--- config.mk ---
export PLATFORM = ihp-sg13g2
export DESIGN_NAME = mac_operand_sequencer_flat
export DESIGN_NICKNAME = d
export VERILOG_FILES = /design/src/rtl/mac_pkg.sv /design/src/rtl/mac_operand_sequencer_if.sv /design/src/rtl/mac_operand_sequencer.sv /design/src/flat_wrapper.sv
export SDC_FILE = /design/constraint.sdc
export NUM_CORES = 1
export LEC_CHECK = 0
export ABC_CLOCK_PERIOD_IN_PS = 1200
export BUFFER_PORTS_ARGS = -buffer_cell sg13g2_buf_4
export CELL_PAD_IN_SITES_DETAIL_PLACEMENT = 2
export CELL_PAD_IN_SITES_GLOBAL_PLACEMENT = 2
export CORE_ASPECT_RATIO = 0.7
export CORE_MARGIN = 17
export CORE_UTILIZATION = 29
export DETAILED_ROUTE_END_ITERATION = 12
export MAX_ROUTING_LAYER = Metal4
export PLACE_DENSITY = 0.91
export SETUP_SLACK_MARGIN = 0.1
export SLEW_MARGIN = 20
export SYNTH_ARGS = -nofsm -noshare
export SYNTH_HDL_FRONTEND = slang
export SYNTH_SLANG_ARGS = --single-unit
--- constraint.sdc ---
create_clock -name clk -period 1.2 [get_ports clk]
set_input_delay 0.24 -clock clk [delete_from_list [all_inputs] [get_ports clk]]
set_output_delay 0.24 -clock clk [all_outputs]
set_load 0.005 [all_outputs]
--- src/rtl/mac_pkg.sv ---
// mac_pkg: shared types for the MAC operand sequencer.
// State encoding and accumulator width helper.
package mac_pkg;

  typedef enum logic [2:0] {
    IDLE   = 3'd0,
    CLEAR  = 3'd1,
    STREAM = 3'd2,
    DRAIN  = 3'd3,
    RESULT = 3'd4
  } mac_seq_state_t;

  function automatic int MAC_ACC_W(input int dw);
    return 3 * dw;
  endfunction

endpackage

--- src/rtl/mac_operand_sequencer_if.sv ---
// mac_operand_sequencer_if: FIFO, MAC and result bundle.
// master = sequencer side, slave = surrounding lane.
interface mac_operand_sequencer_if #(
  parameter int DW = 8
);
  import mac_pkg::*;

  localparam int AW = MAC_ACC_W(DW);

  logic          start;
  logic          busy;
  logic          done;
  logic          a_rd_en;
  logic          a_empty;
  logic [DW-1:0] a_data;
  logic          b_rd_en;
  logic          b_empty;
  logic [DW-1:0] b_data;
  logic          mac_en;
  logic          mac_clr;
  logic [DW-1:0] mac_ain;
  logic [DW-1:0] mac_bin;
  logic [AW-1:0] mac_cout;
  logic          res_valid;
  logic          res_ready;
  logic [AW-1:0] res_data;

  modport master (
    input  start, a_empty, a_data,
    input  b_empty, b_data,
    input  mac_cout, res_ready,
    output busy, done,
    output a_rd_en, b_rd_en,
    output mac_en, mac_clr,
    output mac_ain, mac_bin,
    output res_valid, res_data
  );

  modport slave (
    output start, a_empty, a_data,
    output b_empty, b_data,
    output mac_cout, res_ready,
    input  busy, done,
    input  a_rd_en, b_rd_en,
    input  mac_en, mac_clr,
    input  mac_ain, mac_bin,
    input  res_valid, res_data
  );

endinterface

--- src/rtl/mac_operand_sequencer.sv ---
// mac_operand_sequencer: pops paired operands into one MAC lane.
// Optional stall counter port: define MAC_SEQ_STALL_CNT_EN.
module mac_operand_sequencer
  import mac_pkg::*;
#(
  parameter int DATA_WIDTH = 8,
  parameter int VEC_LEN    = 8
) (
  input  logic clk,
  input  logic rst_n,
  mac_operand_sequencer_if.master bus
`ifdef MAC_SEQ_STALL_CNT_EN
  ,
  output logic [15:0] stall_cnt
`endif
);

  localparam int CW = $clog2(VEC_LEN + 1);
  localparam int AW = MAC_ACC_W(DATA_WIDTH);

  localparam logic [CW-1:0] FULL = CW'(VEC_LEN);
  localparam logic [CW-1:0] LAST = CW'(VEC_LEN - 1);

  localparam logic [2:0] S_IDLE   = IDLE;
  localparam logic [2:0] S_CLEAR  = CLEAR;
  localparam logic [2:0] S_STREAM = STREAM;
  localparam logic [2:0] S_DRAIN  = DRAIN;
  localparam logic [2:0] S_RESULT = RESULT;

  logic [2:0]    state_q, state_d;
  logic [CW-1:0] issued_q, issued_d;
  logic          drain_q, drain_d;
  logic          en_q;
  logic [AW-1:0] res_q, res_d;

  logic st_idle, st_clear, st_stream;
  logic st_drain, st_result;
  logic pop, last_pop;

  assign st_idle   = (state_q == S_IDLE);
  assign st_clear  = (state_q == S_CLEAR);
  assign st_stream = (state_q == S_STREAM);
  assign st_drain  = (state_q == S_DRAIN);
  assign st_result = (state_q == S_RESULT);

  assign pop = st_stream
             && !bus.a_empty
             && !bus.b_empty
             && (issued_q < FULL);

  assign last_pop = pop && (issued_q == LAST);

  // next-state decode
  always_comb begin
    state_d = state_q;
    unique case (1'b1)
      st_idle:   if (bus.start) state_d = S_CLEAR;
      st_clear:  state_d = S_STREAM;
      st_stream: if (last_pop) state_d = S_DRAIN;
      st_drain:  if (drain_q) state_d = S_RESULT;
      st_result: if (bus.res_ready) state_d = S_IDLE;
      default:   state_d = S_IDLE;
    endcase
  end

  // pop counter, 2-cycle drain timer, result capture
  always_comb begin
    issued_d = issued_q;
    if (st_clear) begin
      issued_d = '0;
    end else if (pop) begin
      issued_d = issued_q + CW'(1);
    end
    drain_d = st_drain && !drain_q;
    res_d   = res_q;
    if (st_drain && drain_q) begin
      res_d = bus.mac_cout;
    end
  end

  // state and datapath registers
  always_ff @(posedge clk or negedge rst_n) begin
    if (!rst_n) begin
      state_q  <= S_IDLE;
      issued_q <= '0;
      drain_q  <= 1'b0;
      en_q     <= 1'b0;
      res_q    <= '0;
    end else begin
      state_q  <= state_d;
      issued_q <= issued_d;
      drain_q  <= drain_d;
      en_q     <= pop;
      res_q    <= res_d;
    end
  end

  // operands are gated by En so the MAC inputs read 0 when idle
  assign bus.a_rd_en   = pop;
  assign bus.b_rd_en   = pop;
  assign bus.mac_en    = en_q;
  assign bus.mac_clr   = st_clear;
  assign bus.mac_ain   = en_q ? bus.a_data : '0;
  assign bus.mac_bin   = en_q ? bus.b_data : '0;
  assign bus.busy      = !st_idle;
  assign bus.res_valid = st_result;
  assign bus.res_data  = res_q;
  assign bus.done      = st_result && bus.res_ready;

`ifdef MAC_SEQ_STALL_CNT_EN
  logic [15:0] stall_q, stall_d;

  // saturating count of starved STREAM cycles
  always_comb begin
    stall_d = stall_q;
    if (st_clear) begin
      stall_d = '0;
    end else if (st_stream && !pop
                 && (issued_q < FULL)
                 && (stall_q != 16'hFFFF)) begin
      stall_d = stall_q + 16'd1;
    end
  end

  // stall counter register
  always_ff @(posedge clk or negedge rst_n) begin
    if (!rst_n) begin
      stall_q <= '0;
    end else begin
      stall_q <= stall_d;
    end
  end

  assign stall_cnt = stall_q;
`endif

endmodule

--- src/flat_wrapper.sv ---
// flat-port wrapper written by rule: the top's interface ports become plain ports
module mac_operand_sequencer_flat import mac_pkg::*;
#(
  parameter int DATA_WIDTH = 8,
  parameter int VEC_LEN    = 8
)
  (clk, rst_n, bus_start, bus_a_empty, bus_a_data, bus_b_empty, bus_b_data, bus_mac_cout, bus_res_ready, bus_busy, bus_done, bus_a_rd_en, bus_b_rd_en, bus_mac_en, bus_mac_clr, bus_mac_ain, bus_mac_bin, bus_res_valid, bus_res_data);
  mac_operand_sequencer_if #(.DW((8))) bus_i ();
  input  logic clk;
  input  logic rst_n;
  input wire logic [$bits(bus_i.start)-1:0] bus_start;
  input wire logic [$bits(bus_i.a_empty)-1:0] bus_a_empty;
  input wire logic [$bits(bus_i.a_data)-1:0] bus_a_data;
  input wire logic [$bits(bus_i.b_empty)-1:0] bus_b_empty;
  input wire logic [$bits(bus_i.b_data)-1:0] bus_b_data;
  input wire logic [$bits(bus_i.mac_cout)-1:0] bus_mac_cout;
  input wire logic [$bits(bus_i.res_ready)-1:0] bus_res_ready;
  output wire logic [$bits(bus_i.busy)-1:0] bus_busy;
  output wire logic [$bits(bus_i.done)-1:0] bus_done;
  output wire logic [$bits(bus_i.a_rd_en)-1:0] bus_a_rd_en;
  output wire logic [$bits(bus_i.b_rd_en)-1:0] bus_b_rd_en;
  output wire logic [$bits(bus_i.mac_en)-1:0] bus_mac_en;
  output wire logic [$bits(bus_i.mac_clr)-1:0] bus_mac_clr;
  output wire logic [$bits(bus_i.mac_ain)-1:0] bus_mac_ain;
  output wire logic [$bits(bus_i.mac_bin)-1:0] bus_mac_bin;
  output wire logic [$bits(bus_i.res_valid)-1:0] bus_res_valid;
  output wire logic [$bits(bus_i.res_data)-1:0] bus_res_data;
  assign bus_i.start = bus_start;
  assign bus_i.a_empty = bus_a_empty;
  assign bus_i.a_data = bus_a_data;
  assign bus_i.b_empty = bus_b_empty;
  assign bus_i.b_data = bus_b_data;
  assign bus_i.mac_cout = bus_mac_cout;
  assign bus_i.res_ready = bus_res_ready;
  assign bus_busy = bus_i.busy;
  assign bus_done = bus_i.done;
  assign bus_a_rd_en = bus_i.a_rd_en;
  assign bus_b_rd_en = bus_i.b_rd_en;
  assign bus_mac_en = bus_i.mac_en;
  assign bus_mac_clr = bus_i.mac_clr;
  assign bus_mac_ain = bus_i.mac_ain;
  assign bus_mac_bin = bus_i.mac_bin;
  assign bus_res_valid = bus_i.res_valid;
  assign bus_res_data = bus_i.res_data;
  mac_operand_sequencer #(.DATA_WIDTH(DATA_WIDTH), .VEC_LEN(VEC_LEN)) u_core (.clk(clk), .rst_n(rst_n), .bus(bus_i));
endmodule
==> results of run 1 <==
cell type report:
cell class	count	area share, %
sequential	33	37.20
inverter	5	0.7481
clock inverter	7	0.8728
timing repair buffer	121	36.62
clock buffer	9	2.993
multi-input combinational	72	21.57
cell usage in the layout, fill, tap and decap left out, drive strengths merged:
cell and count:
and2 20, a21oi 4, nor3 1, nor2b 2, and3 1, nand2b 3
nand4 2, nor2 3, nand3 2, mux2 27, buf 130, nand2 1
a21o 1, o21ai 4, dfrbpq 33, inv 12, nor4 1
registers in the layout (all words and copies together) (netlist names):
register             cells
u_core.bus.res_data     24
u_core.bus.mac_en        1
u_core.state_q           3
u_core.issued_q          4
u_core.drain_q           1
power breakdown:
group / switching (W) / internal (W) / total (W)
registers: 0.000218 / 0.00219 / 0.00241
clock network: 0.000278 / 0.000292 / 0.000570
logic: 0.000490 / 0.00101 / 0.00150
worst max path at each step:
stage	from	endpoint	slack [ns]	cells past startpoint
5_1_grt	u_core.state_q[2]	bus_mac_clr	0.04	4
2_1_floorplan	u_core.state_q[1]	u_core.bus.res_data[10]	0.25	6
3_5_place_dp	u_core.state_q[2]	u_core.bus.res_data[4]	0.12	4
4_1_cts	u_core.state_q[1]	u_core.bus.res_data[4]	0.10	4
3_3_place_gp	u_core.state_q[1]	u_core.bus.res_data[21]	0.17	4
6_report	u_core.state_q[2]	bus_mac_clr	0.10	4
cells in the mapped netlist:
master / instances
a21o_1: 1
a21oi_1: 4
and2_1: 20
and3_1: 1
buf_1: 3
buf_16: 2
buf_8: 2
dfrbpq_1: 33
inv_1: 5
mux2_1: 22
mux2_2: 5
nand2_1: 1
nand2b_1: 3
nand3_1: 2
nand4_1: 2
nor2_1: 3
nor2b_1: 1
nor2b_2: 1
nor3_1: 1
nor4_2: 1
o21ai_1: 4
metal layers:
metal	vias to the layer above	track usage [%]
Metal1	680	-
Metal2	550	15.89
Metal3	6	10.21
Metal4	0	0
Metal5	-	-
through the flow:
step / setup slack [ns] / hold WS (ns) / total power, W / utilization [%]
floorplan: 0.2474 / 0.2777 / 0.003003 / -
global placement: 0.1688 / 0.2964 / 0.003758 / 45.79
detailed placement: 0.1160 / 0.3065 / 0.003822 / 45.79
CTS: 0.1024 / 0.1963 / 0.004451 / 48.78
global route: 0.03859 / 0.1788 / 0.004725 / 49.92
finish: 0.1021 / 0.2057 / 0.004473 / 49.92
worst reg2reg max path, stage by stage (launching register included):
cell	delay (ns)
dfrbpq_2	0.20
nor2b_2	0.13
and3_1	0.22
buf_2	0.18
mux2_2	0.21
timing repair:
item	CTS	global route
gates resized for setup	9	10
setup buffers	9	7
pin swaps	3	6
setup endpoints to repair	7	27
kinds of logic (layout without fill, tap and decap cells):
logic type | Yosys count | after routing | synth area share, %
muxes | 27 | 27 | 18.27
and+or+nand+nor | 36 | 36 | 12.56
AOI/OAI and AO/OA | 9 | 9 | 3.123
DFF | 33 | 33 | 59.20
buffers and inverters | 12 | 142 | 6.844
==> impl_metrics.py, run 1 <==
metrics = {
    "run_status": {
        "status": "finished, final reports clean",
    },
    "worst_setup_path": {
        "crit_type": "register to output port",
        "worst_r2r_path_depth": 4,
        "worstPathRequired_ns": 0.96,
        "path_buf_inv": 2,
        "cp_max_fo": 5,
        "crit_family": "simple AND/OR/NAND/NOR gates",
        "end_kind": "output port",
        "path_cells": "buf_1 > nor2_2 > and2_2 > buf_8",
        "timing.rr.start": "u_core.state_q[1]",
        "crit_slowest_cell": "dfrbpq_2",
        "start_kind": "register",
        "cp.arrival_ns": 0.86,
        "slowest_delay_ns": 0.22,
        "regToRegSetupSlack_ns": 0.15,
        "rr_endpoint": "u_core.bus.res_data[3]",
    },
    "timing": {
        "tightest_slew_ns": 0.2387,
        "final.setup.tns_ns": 0,
        "fanout_violations": 0,
        "slew_headroom_pct": 90.48,
        "rsz0062_at_grt": "yes",
        "setup_viol": 0,
        "skew_ns": 0.002157,
        "drv_slew": 0,
        "min_period_ns": 1.098,
        "fmax_mhz": 910.8,
        "hold_violations": 0,
        "period_share_pct": 91.49,
    },
    "logic_synthesis": {
        "yosysUniqueCellTypes": 21,
        "netlist_area_um2": 2731,
        "synth_area_leader_cell": "dfrbpq_1",
        "yosysWarnings": 1,
        "syn_area_per_cell_um2": 23.34,
        "syn-instance-count": 117,
        "ys_ff_latch": 33,
        "ys_seq_area_share_pct": 59.20,
        "syn_nets": 163,
        "synthTopCellsByArea": "dfrbpq_1 59%, mux2_1 15%, and2_1 6.6%",
        "yosysTopAreaCellShare_pct": 59.20,
    },
    "routing": {
        "drtIter0Drc": 38,
        "dr_wl_metal4_um": 23,
        "wl_metal2_um": 4120,
        "dr_total_vias": 1236,
        "wl_metal3_um": 3600,
        "ant_nets": 0,
        "dr.max_layer_used": "Metal4",
        "route.detailed.drc": 0,
        "via_per_inst": 5.004,
        "wirelength_um": 7744,
        "wire_per_inst_um": 31.35,
        "dr.pass1.iters": 3,
    },
    "finish": {
        "stdcell_count": 247,
        "multiInputGateArea_um2": 941.7,
        "ff_latch_area_um2": 1624,
        "final_cell_area_um2": 4365,
        "nFillCells": 533,
        "layout-drive-gt1-share_pct": 49.80,
        "num_antenna_cells": 0,
        "synthToLayoutAreaGrowth_pct": 59.87,
        "nets": 288,
    },
    "placed_design": {
        "place_congestion": 0.6950,
        "io_buffers": 92,
        "post_dp_cell_area_um2": 4004,
        "place_hpwl_um": 6331,
        "dp.cells": 215,
    },
    "floorplan": {
        "num_io_pins": 93,
        "core.rowCount": 20,
        "chipHeight_um": 115.2,
        "die_area_um2": 17280,
        "core_um2": 8745,
        "well_tap_count": 0,
        "initial_core_util_pct": 31.22,
        "die_w_um": 150.0,
    },
    "power_and_ir_drop": {
        "ir_drop_mv": 9.940,
        "p_leak_nw": 308.8,
        "power_density_nw_per_um2": 1025,
    },
    "min_path": {
        "min_to": "u_core.bus.res_data[9]",
        "hold_path_startpoint": "bus_mac_cout[9]",
        "worst_hold_path.num_cells": 2,
        "hold_path_class": "input port to register",
    },
    "clock_network": {
        "ctsHoldBuffers": 0,
        "tritoncts": "done",
        "clk_latency_ns": 0.22,
        "cts_buffers": 9,
        "clk_pin_slew_ns": 0.04,
        "numClockSinks": 33,
        "cts_max_level": 3,
        "clock-root-buffer": "buf_4",
        "clockBufferDepth": 2,
    },
    "grt": {
        "grt_usage_pct": 8.851,
        "grt_pass1_vias": 1461,
        "antenna_found_initial": 0,
        "grt_first_pass_wirelength_um": 11500,
        "grt-ovfl-total": 0,
        "grt_start_max_net_pins": 9,
    },
    "run": {
        "maxCapViolCount": 0,
    },
}
(Power assumes the default switching activity.)
==> inputs of run 2 (changes only) <==
REMOVE_ABC_BUFFERS = 1   (was unset)
==> run 2 against run 1 <==
Net effect: critical path depth did not move; largest power group unchanged; non-clock buffer count fell by 6; critical path type unchanged; utilization fell by 0.58 points; power fell by 1.1%.
==> impl_metrics.py, run 2 (same netlist as run 1, synthesis figures left out) <==
metrics = {
    "finish": {
        "fin_util_pct": 49.34,
        "final_cell_area_um2": 4315,
        "nFillCells": 527,
        "layout_commonest_cell": "buf_4",
        "synthToLayoutAreaGrowth_pct": 58.01,
        "layout-drive-gt1-share_pct": 51.04,
        "num_antenna_cells": 0,
        "largest_register_ffs": 24,
        "nets": 282,
        "layout_common_cells": "103 x buf_4, 30 x dfrbpq_1, 22 x mux2_1",
    },
    "placed_design": {
        "pre_cts_slack_ns": 0.1268,
        "place_congestion": 0.6758,
        "place_hpwl_um": 6231,
        "io_buffers": 92,
        "post_dp_cell_area_um2": 4024,
    },
    "worst_setup_path": {
        "slowest_delay_ns": 0.21,
        "crit_path_start": "u_core.state_q[0]",
        "crit_slowest_cell": "dfrbpq_2",
        "crit_type": "register to output port",
        "end_kind": "output port",
        "worstPathRequired_ns": 0.96,
        "worstSetupEndpoint": "bus_done",
        "cp.arrival_ns": 0.81,
        "worst_r2r_path_depth": 4,
        "path_cells": "buf_8 > nor3_2 > and2_1 > buf_4",
        "rr_endpoint": "u_core.bus.res_data[8]",
        "start_kind": "register",
        "timing.rr.start": "u_core.state_q[0]",
        "regToRegSetupSlack_ns": 0.19,
        "cp_max_fo": 4,
    },
    "power_and_ir_drop": {
        "p_clk_share_pct": 12.6,
        "ir_drop_mv": 7.568,
        "power_density_nw_per_um2": 1026,
        "netSwitchingPower_w": 0.0009478,
        "power_frac_comb_pct": 33.1,
        "seqPwrFrac_pct": 54.4,
        "p_sw_share_pct": 21.42,
        "p_leak_nw": 312.6,
        "power.internal_w": 0.003478,
    },
    "grt": {
        "grt-ovfl-total": 0,
        "antenna_found_initial": 0,
        "grt_usage_pct": 8.158,
        "grt_start_max_net_pins": 9,
        "grt_first_pass_wirelength_um": 10660,
        "grt_pass1_vias": 1430,
    },
    "run": {
        "maxCapViolCount": 0,
    },
    "timing": {
        "hold_violations": 0,
        "period_share_pct": 87.52,
        "final.setup.tns_ns": 0,
        "min_period_ns": 1.050,
        "tightest_slew_ns": 0.2191,
        "fmax_mhz": 952.2,
        "fanout_violations": 0,
        "rsz0062_at_grt": "yes",
        "fin_ws_ns": 0.1498,
        "slew_headroom_pct": 91.26,
        "drv_slew": 0,
        "setup_viol": 0,
        "skew_ns": 0.002511,
    },
    "floorplan": {
        "num_io_pins": 93,
        "initial_core_util_pct": 31.22,
        "well_tap_count": 0,
        "die_area_um2": 17280,
        "core_um2": 8745,
        "core.rowCount": 20,
        "die_w_um": 150.0,
        "chipHeight_um": 115.2,
    },
    "routing": {
        "wl_metal3_um": 3772,
        "dr_total_vias": 1223,
        "dr.pass1.iters": 4,
        "wirelength_um": 7303,
        "route.detailed.drc": 0,
        "dr.max_layer_used": "Metal3",
        "dr_wl_metal4_um": 0,
        "drtIter0Drc": 32,
        "wire_per_inst_um": 30.30,
        "wl_metal2_um": 3531,
        "ant_nets": 0,
        "via_per_inst": 5.075,
    },
    "clock_network": {
        "clockBufferDepth": 2,
        "clk_latency_ns": 0.22,
        "clock-root-buffer": "buf_4",
        "numClockSinks": 33,
        "cts_max_level": 3,
        "clk_pin_slew_ns": 0.04,
        "ctsHoldBuffers": 0,
        "tritoncts": "done",
        "cts_buffers": 9,
    },
    "run_status": {
        "status": "finished, final reports clean",
    },
    "min_path": {
        "hold_path_class": "input port to register",
    },
}
-- run 2: cell types whose count changed in the layout (fill, tap and decap cells not counted), moves of 2 or more --
cell	before	now
buf_8	4	2
buf_2	5	3
buf_4	98	103
buf_1	23	16
-- run 2: worst min path at each step --
stage,startpoint,slack [ns],endpoint,depth (start not counted)
floorplan,u_core.state_q[2],0.28,u_core.state_q[1],1
global placement,u_core.state_q[2],0.29,u_core.state_q[1],1
detailed placement,u_core.issued_q[3],0.31,u_core.issued_q[3],2
CTS,bus_mac_cout[12],0.20,u_core.bus.res_data[12],2
global route,bus_mac_cout[16],0.19,u_core.bus.res_data[16],2
finish,bus_mac_cout[9],0.21,u_core.bus.res_data[9],2
-- run 2: through the flow --
step / power, W / hold WS [ns] / std cells
after detailed placement: 0.003827 / 0.3070 / 216
final: 0.004426 / 0.2119 / 241
after global placement: 0.003764 / 0.2918 / 216
after CTS: 0.004422 / 0.2039 / 236
after floorplan: 0.002901 / 0.2777 / 110
after global routing: 0.004666 / 0.1891 / 241
-- run 2: power by group through the flow --
stage / clock network [W] / logic [W] / registers [W]
floorplan: 0 / 0.000520 / 0.00238
global placement: 0 / 0.00135 / 0.00241
detailed placement: 0 / 0.00141 / 0.00242
CTS: 0.000571 / 0.00144 / 0.00241
global route: 0.000616 / 0.00159 / 0.00246
finish: 0.000556 / 0.00146 / 0.00241
-- run 2: critical path: cells and delay by family, from the launching register on --
kind          cells  cell delay [ns]
buf+inv           2             0.17
flops             1             0.21
simple gates      2             0.22
-- run 2: timing repair --
action,in CTS,in global routing
cloned,0,0
endpoints found under the setup margin,6,38
pin swaps,2,6
resized for setup,6,9
setup buffers,4,5
-- run 2: layout make-up --
class | instances | area (um2) | area share (%)
Multi-Input combinational cell | 72 | 939.9 | 21.78
Timing Repair Buffer | 115 | 1555 | 36.04
Clock buffer | 9 | 130.6 | 3.028
Sequential cell | 33 | 1622 | 37.59
Inverter | 5 | 29.03 | 0.6728
Clock inverter | 7 | 38.10 | 0.8831
-- run 2: layer usage --
metal / vias up / GRT usage (%)
Metal1: 668 / -
Metal2: 555 / 13.23
Metal3: 0 / 10.48
Metal4: 0 / 0
Metal5: - / -
==> inputs of run 3 (changes only) <==
ABC_CLOCK_PERIOD_IN_PS = 1180   (was 1200)
SETUP_SLACK_MARGIN = 0.2   (was 0.1)
clock period = 1.18 ns   (was 1.2 ns; I/O delays follow)
==> run 3 against run 2 <==
Net effect: sequential share of layout area shrank 1.6 points; count of clock-buffer cells in the layout stayed put; via count grew 2.6%; non-clock buffer count grew 9; die area unchanged; critical endpoint unchanged; sequential cell count unchanged; power up 5.4%.
==> impl_metrics.py, run 3 (same netlist as run 1, synthesis figures left out) <==
metrics = {
    "finish": {
        "nFillCells": 518,
        "layout_commonest_cell": "buf_4",
        "synthToLayoutAreaGrowth_pct": 65.25,
        "ff_latch_area_um2": 1622,
        "num_antenna_cells": 0,
        "largest_register_ffs": 24,
        "nets": 291,
        "fin_util_pct": 51.60,
        "layout-drive-gt1-share_pct": 50.40,
        "multiInputGateArea_um2": 943.5,
        "layout_common_cells": "97 x buf_4, 30 x dfrbpq_1, 23 x buf_1",
    },
    "timing": {
        "tightest_slew_ns": 0.2336,
        "fanout_violations": 0,
        "setup_viol": 0,
        "hold_violations": 0,
        "final.setup.tns_ns": 0,
        "fmax_mhz": 932.5,
        "period_share_pct": 90.88,
        "min_period_ns": 1.072,
        "rsz0062_at_grt": "yes",
        "drv_slew": 0,
        "hold_ws_ns": 0.2033,
        "skew_ns": 0.004753,
        "fin_ws_ns": 0.1076,
        "slew_headroom_pct": 90.68,
    },
    "run": {
        "maxCapViolCount": 0,
    },
    "placed_design": {
        "io_buffers": 92,
        "pre_cts_slack_ns": 0.09736,
        "place_congestion": 0.6681,
        "place_hpwl_um": 6438,
    },
    "worst_setup_path": {
        "worstPathRequired_ns": 0.94,
        "start_kind": "register",
        "crit_family": "simple AND/OR/NAND/NOR gates",
        "path_cells": "buf_8 > nor3_2 > and2_1 > buf_4",
        "crit_slowest_cell": "dfrbpq_2",
        "cp.arrival_ns": 0.84,
        "end_kind": "output port",
        "path_buf_inv": 2,
        "slowest_delay_ns": 0.21,
        "crit_type": "register to output port",
        "cp_max_fo": 4,
    },
    "power_and_ir_drop": {
        "p_leak_nw": 306.5,
        "ir_drop_mv": 12.76,
        "power_density_nw_per_um2": 1034,
        "p_total_w": 0.004664,
    },
    "floorplan": {
        "die_w_um": 150.0,
        "core.rowCount": 20,
        "num_io_pins": 93,
        "core_um2": 8745,
        "die_area_um2": 17280,
        "well_tap_count": 0,
        "initial_core_util_pct": 31.22,
        "chipHeight_um": 115.2,
    },
    "clock_network": {
        "clockBufferDepth": 2,
        "tritoncts": "done",
        "ctsHoldBuffers": 0,
        "cts_max_level": 3,
        "clock-root-buffer": "buf_4",
        "clk_latency_ns": 0.22,
        "numClockSinks": 33,
        "clk_pin_slew_ns": 0.04,
        "cts_buffers": 9,
    },
    "routing": {
        "ant_nets": 0,
        "route.detailed.drc": 0,
        "dr_total_vias": 1255,
        "drtIter0Drc": 36,
        "via_per_inst": 5.020,
        "wirelength_um": 7841,
        "dr.pass1.iters": 4,
        "wire_per_inst_um": 31.36,
    },
    "grt": {
        "grt_first_pass_wirelength_um": 10890,
        "grt_start_max_net_pins": 9,
        "grt_pass1_vias": 1428,
        "grt-ovfl-total": 0,
        "grt_usage_pct": 8.529,
        "antenna_found_initial": 0,
    },
    "run_status": {
        "status": "finished, final reports clean",
    },
    "min_path": {
        "hold_path_class": "input port to register",
    },
}
run 3: metrics by stage:
step                cell area [um2]  cells
floorplan                      2571    110
global placement               4021    216
detailed placement             4021    216
CTS                            4342    243
global route                   4512    250
finish                         4512    250
run 3: repair_timing:
item,in CTS,in global routing
setup buffers,11,7
endpoints found under the hold margin,0,0
pin swaps,5,8
endpoints found under the setup margin,40,42
resized for setup,17,15
run 3: final cells by class:
| type | instances | share of cell area (%) |
|---|---|---|
| Multi-Input combinational cell | 72 | 20.91 |
| Clock buffer | 9 | 2.895 |
| Sequential cell | 33 | 35.95 |
| Timing Repair Buffer | 124 | 38.80 |
| Inverter | 5 | 0.6031 |
| Clock inverter | 7 | 0.8444 |
run 3: worst paths after layout:
check | cells after the start | end | startpoint | slack, ns
hold / removal | 2 | u_core.bus.res_data[22] | bus_mac_cout[22] | 0.20
min in group asynchronous | 1 | u_core.bus.res_data[13] | rst_n | 0.23
hold reg to reg | 1 | u_core.state_q[1] | u_core.state_q[2] | 0.29
setup reg to reg | 4 | u_core.bus.res_data[3] | u_core.state_q[1] | 0.18
setup / recovery | 4 | bus_done | u_core.state_q[0] | 0.11
max in group asynchronous | 2 | u_core.bus.res_data[12] | rst_n | 0.65
run 3: routing by layer:
| layer | track usage (%) | up-vias | wire, um |
|---|---|---|---|
| Metal5 | - | - | 0 |
| Metal4 | 0 | 0 | 13 |
| Metal3 | 10.21 | 6 | 3783 |
| Metal2 | 14.82 | 560 | 4043 |
| Metal1 | - | 689 | - |
run 3: report_power, final:
group	internal (W)	switching, W
registers	0.00222	0.000224
clock network	0.000296	0.000269
logic	0.00112	0.000526
total	0.00365	0.00102
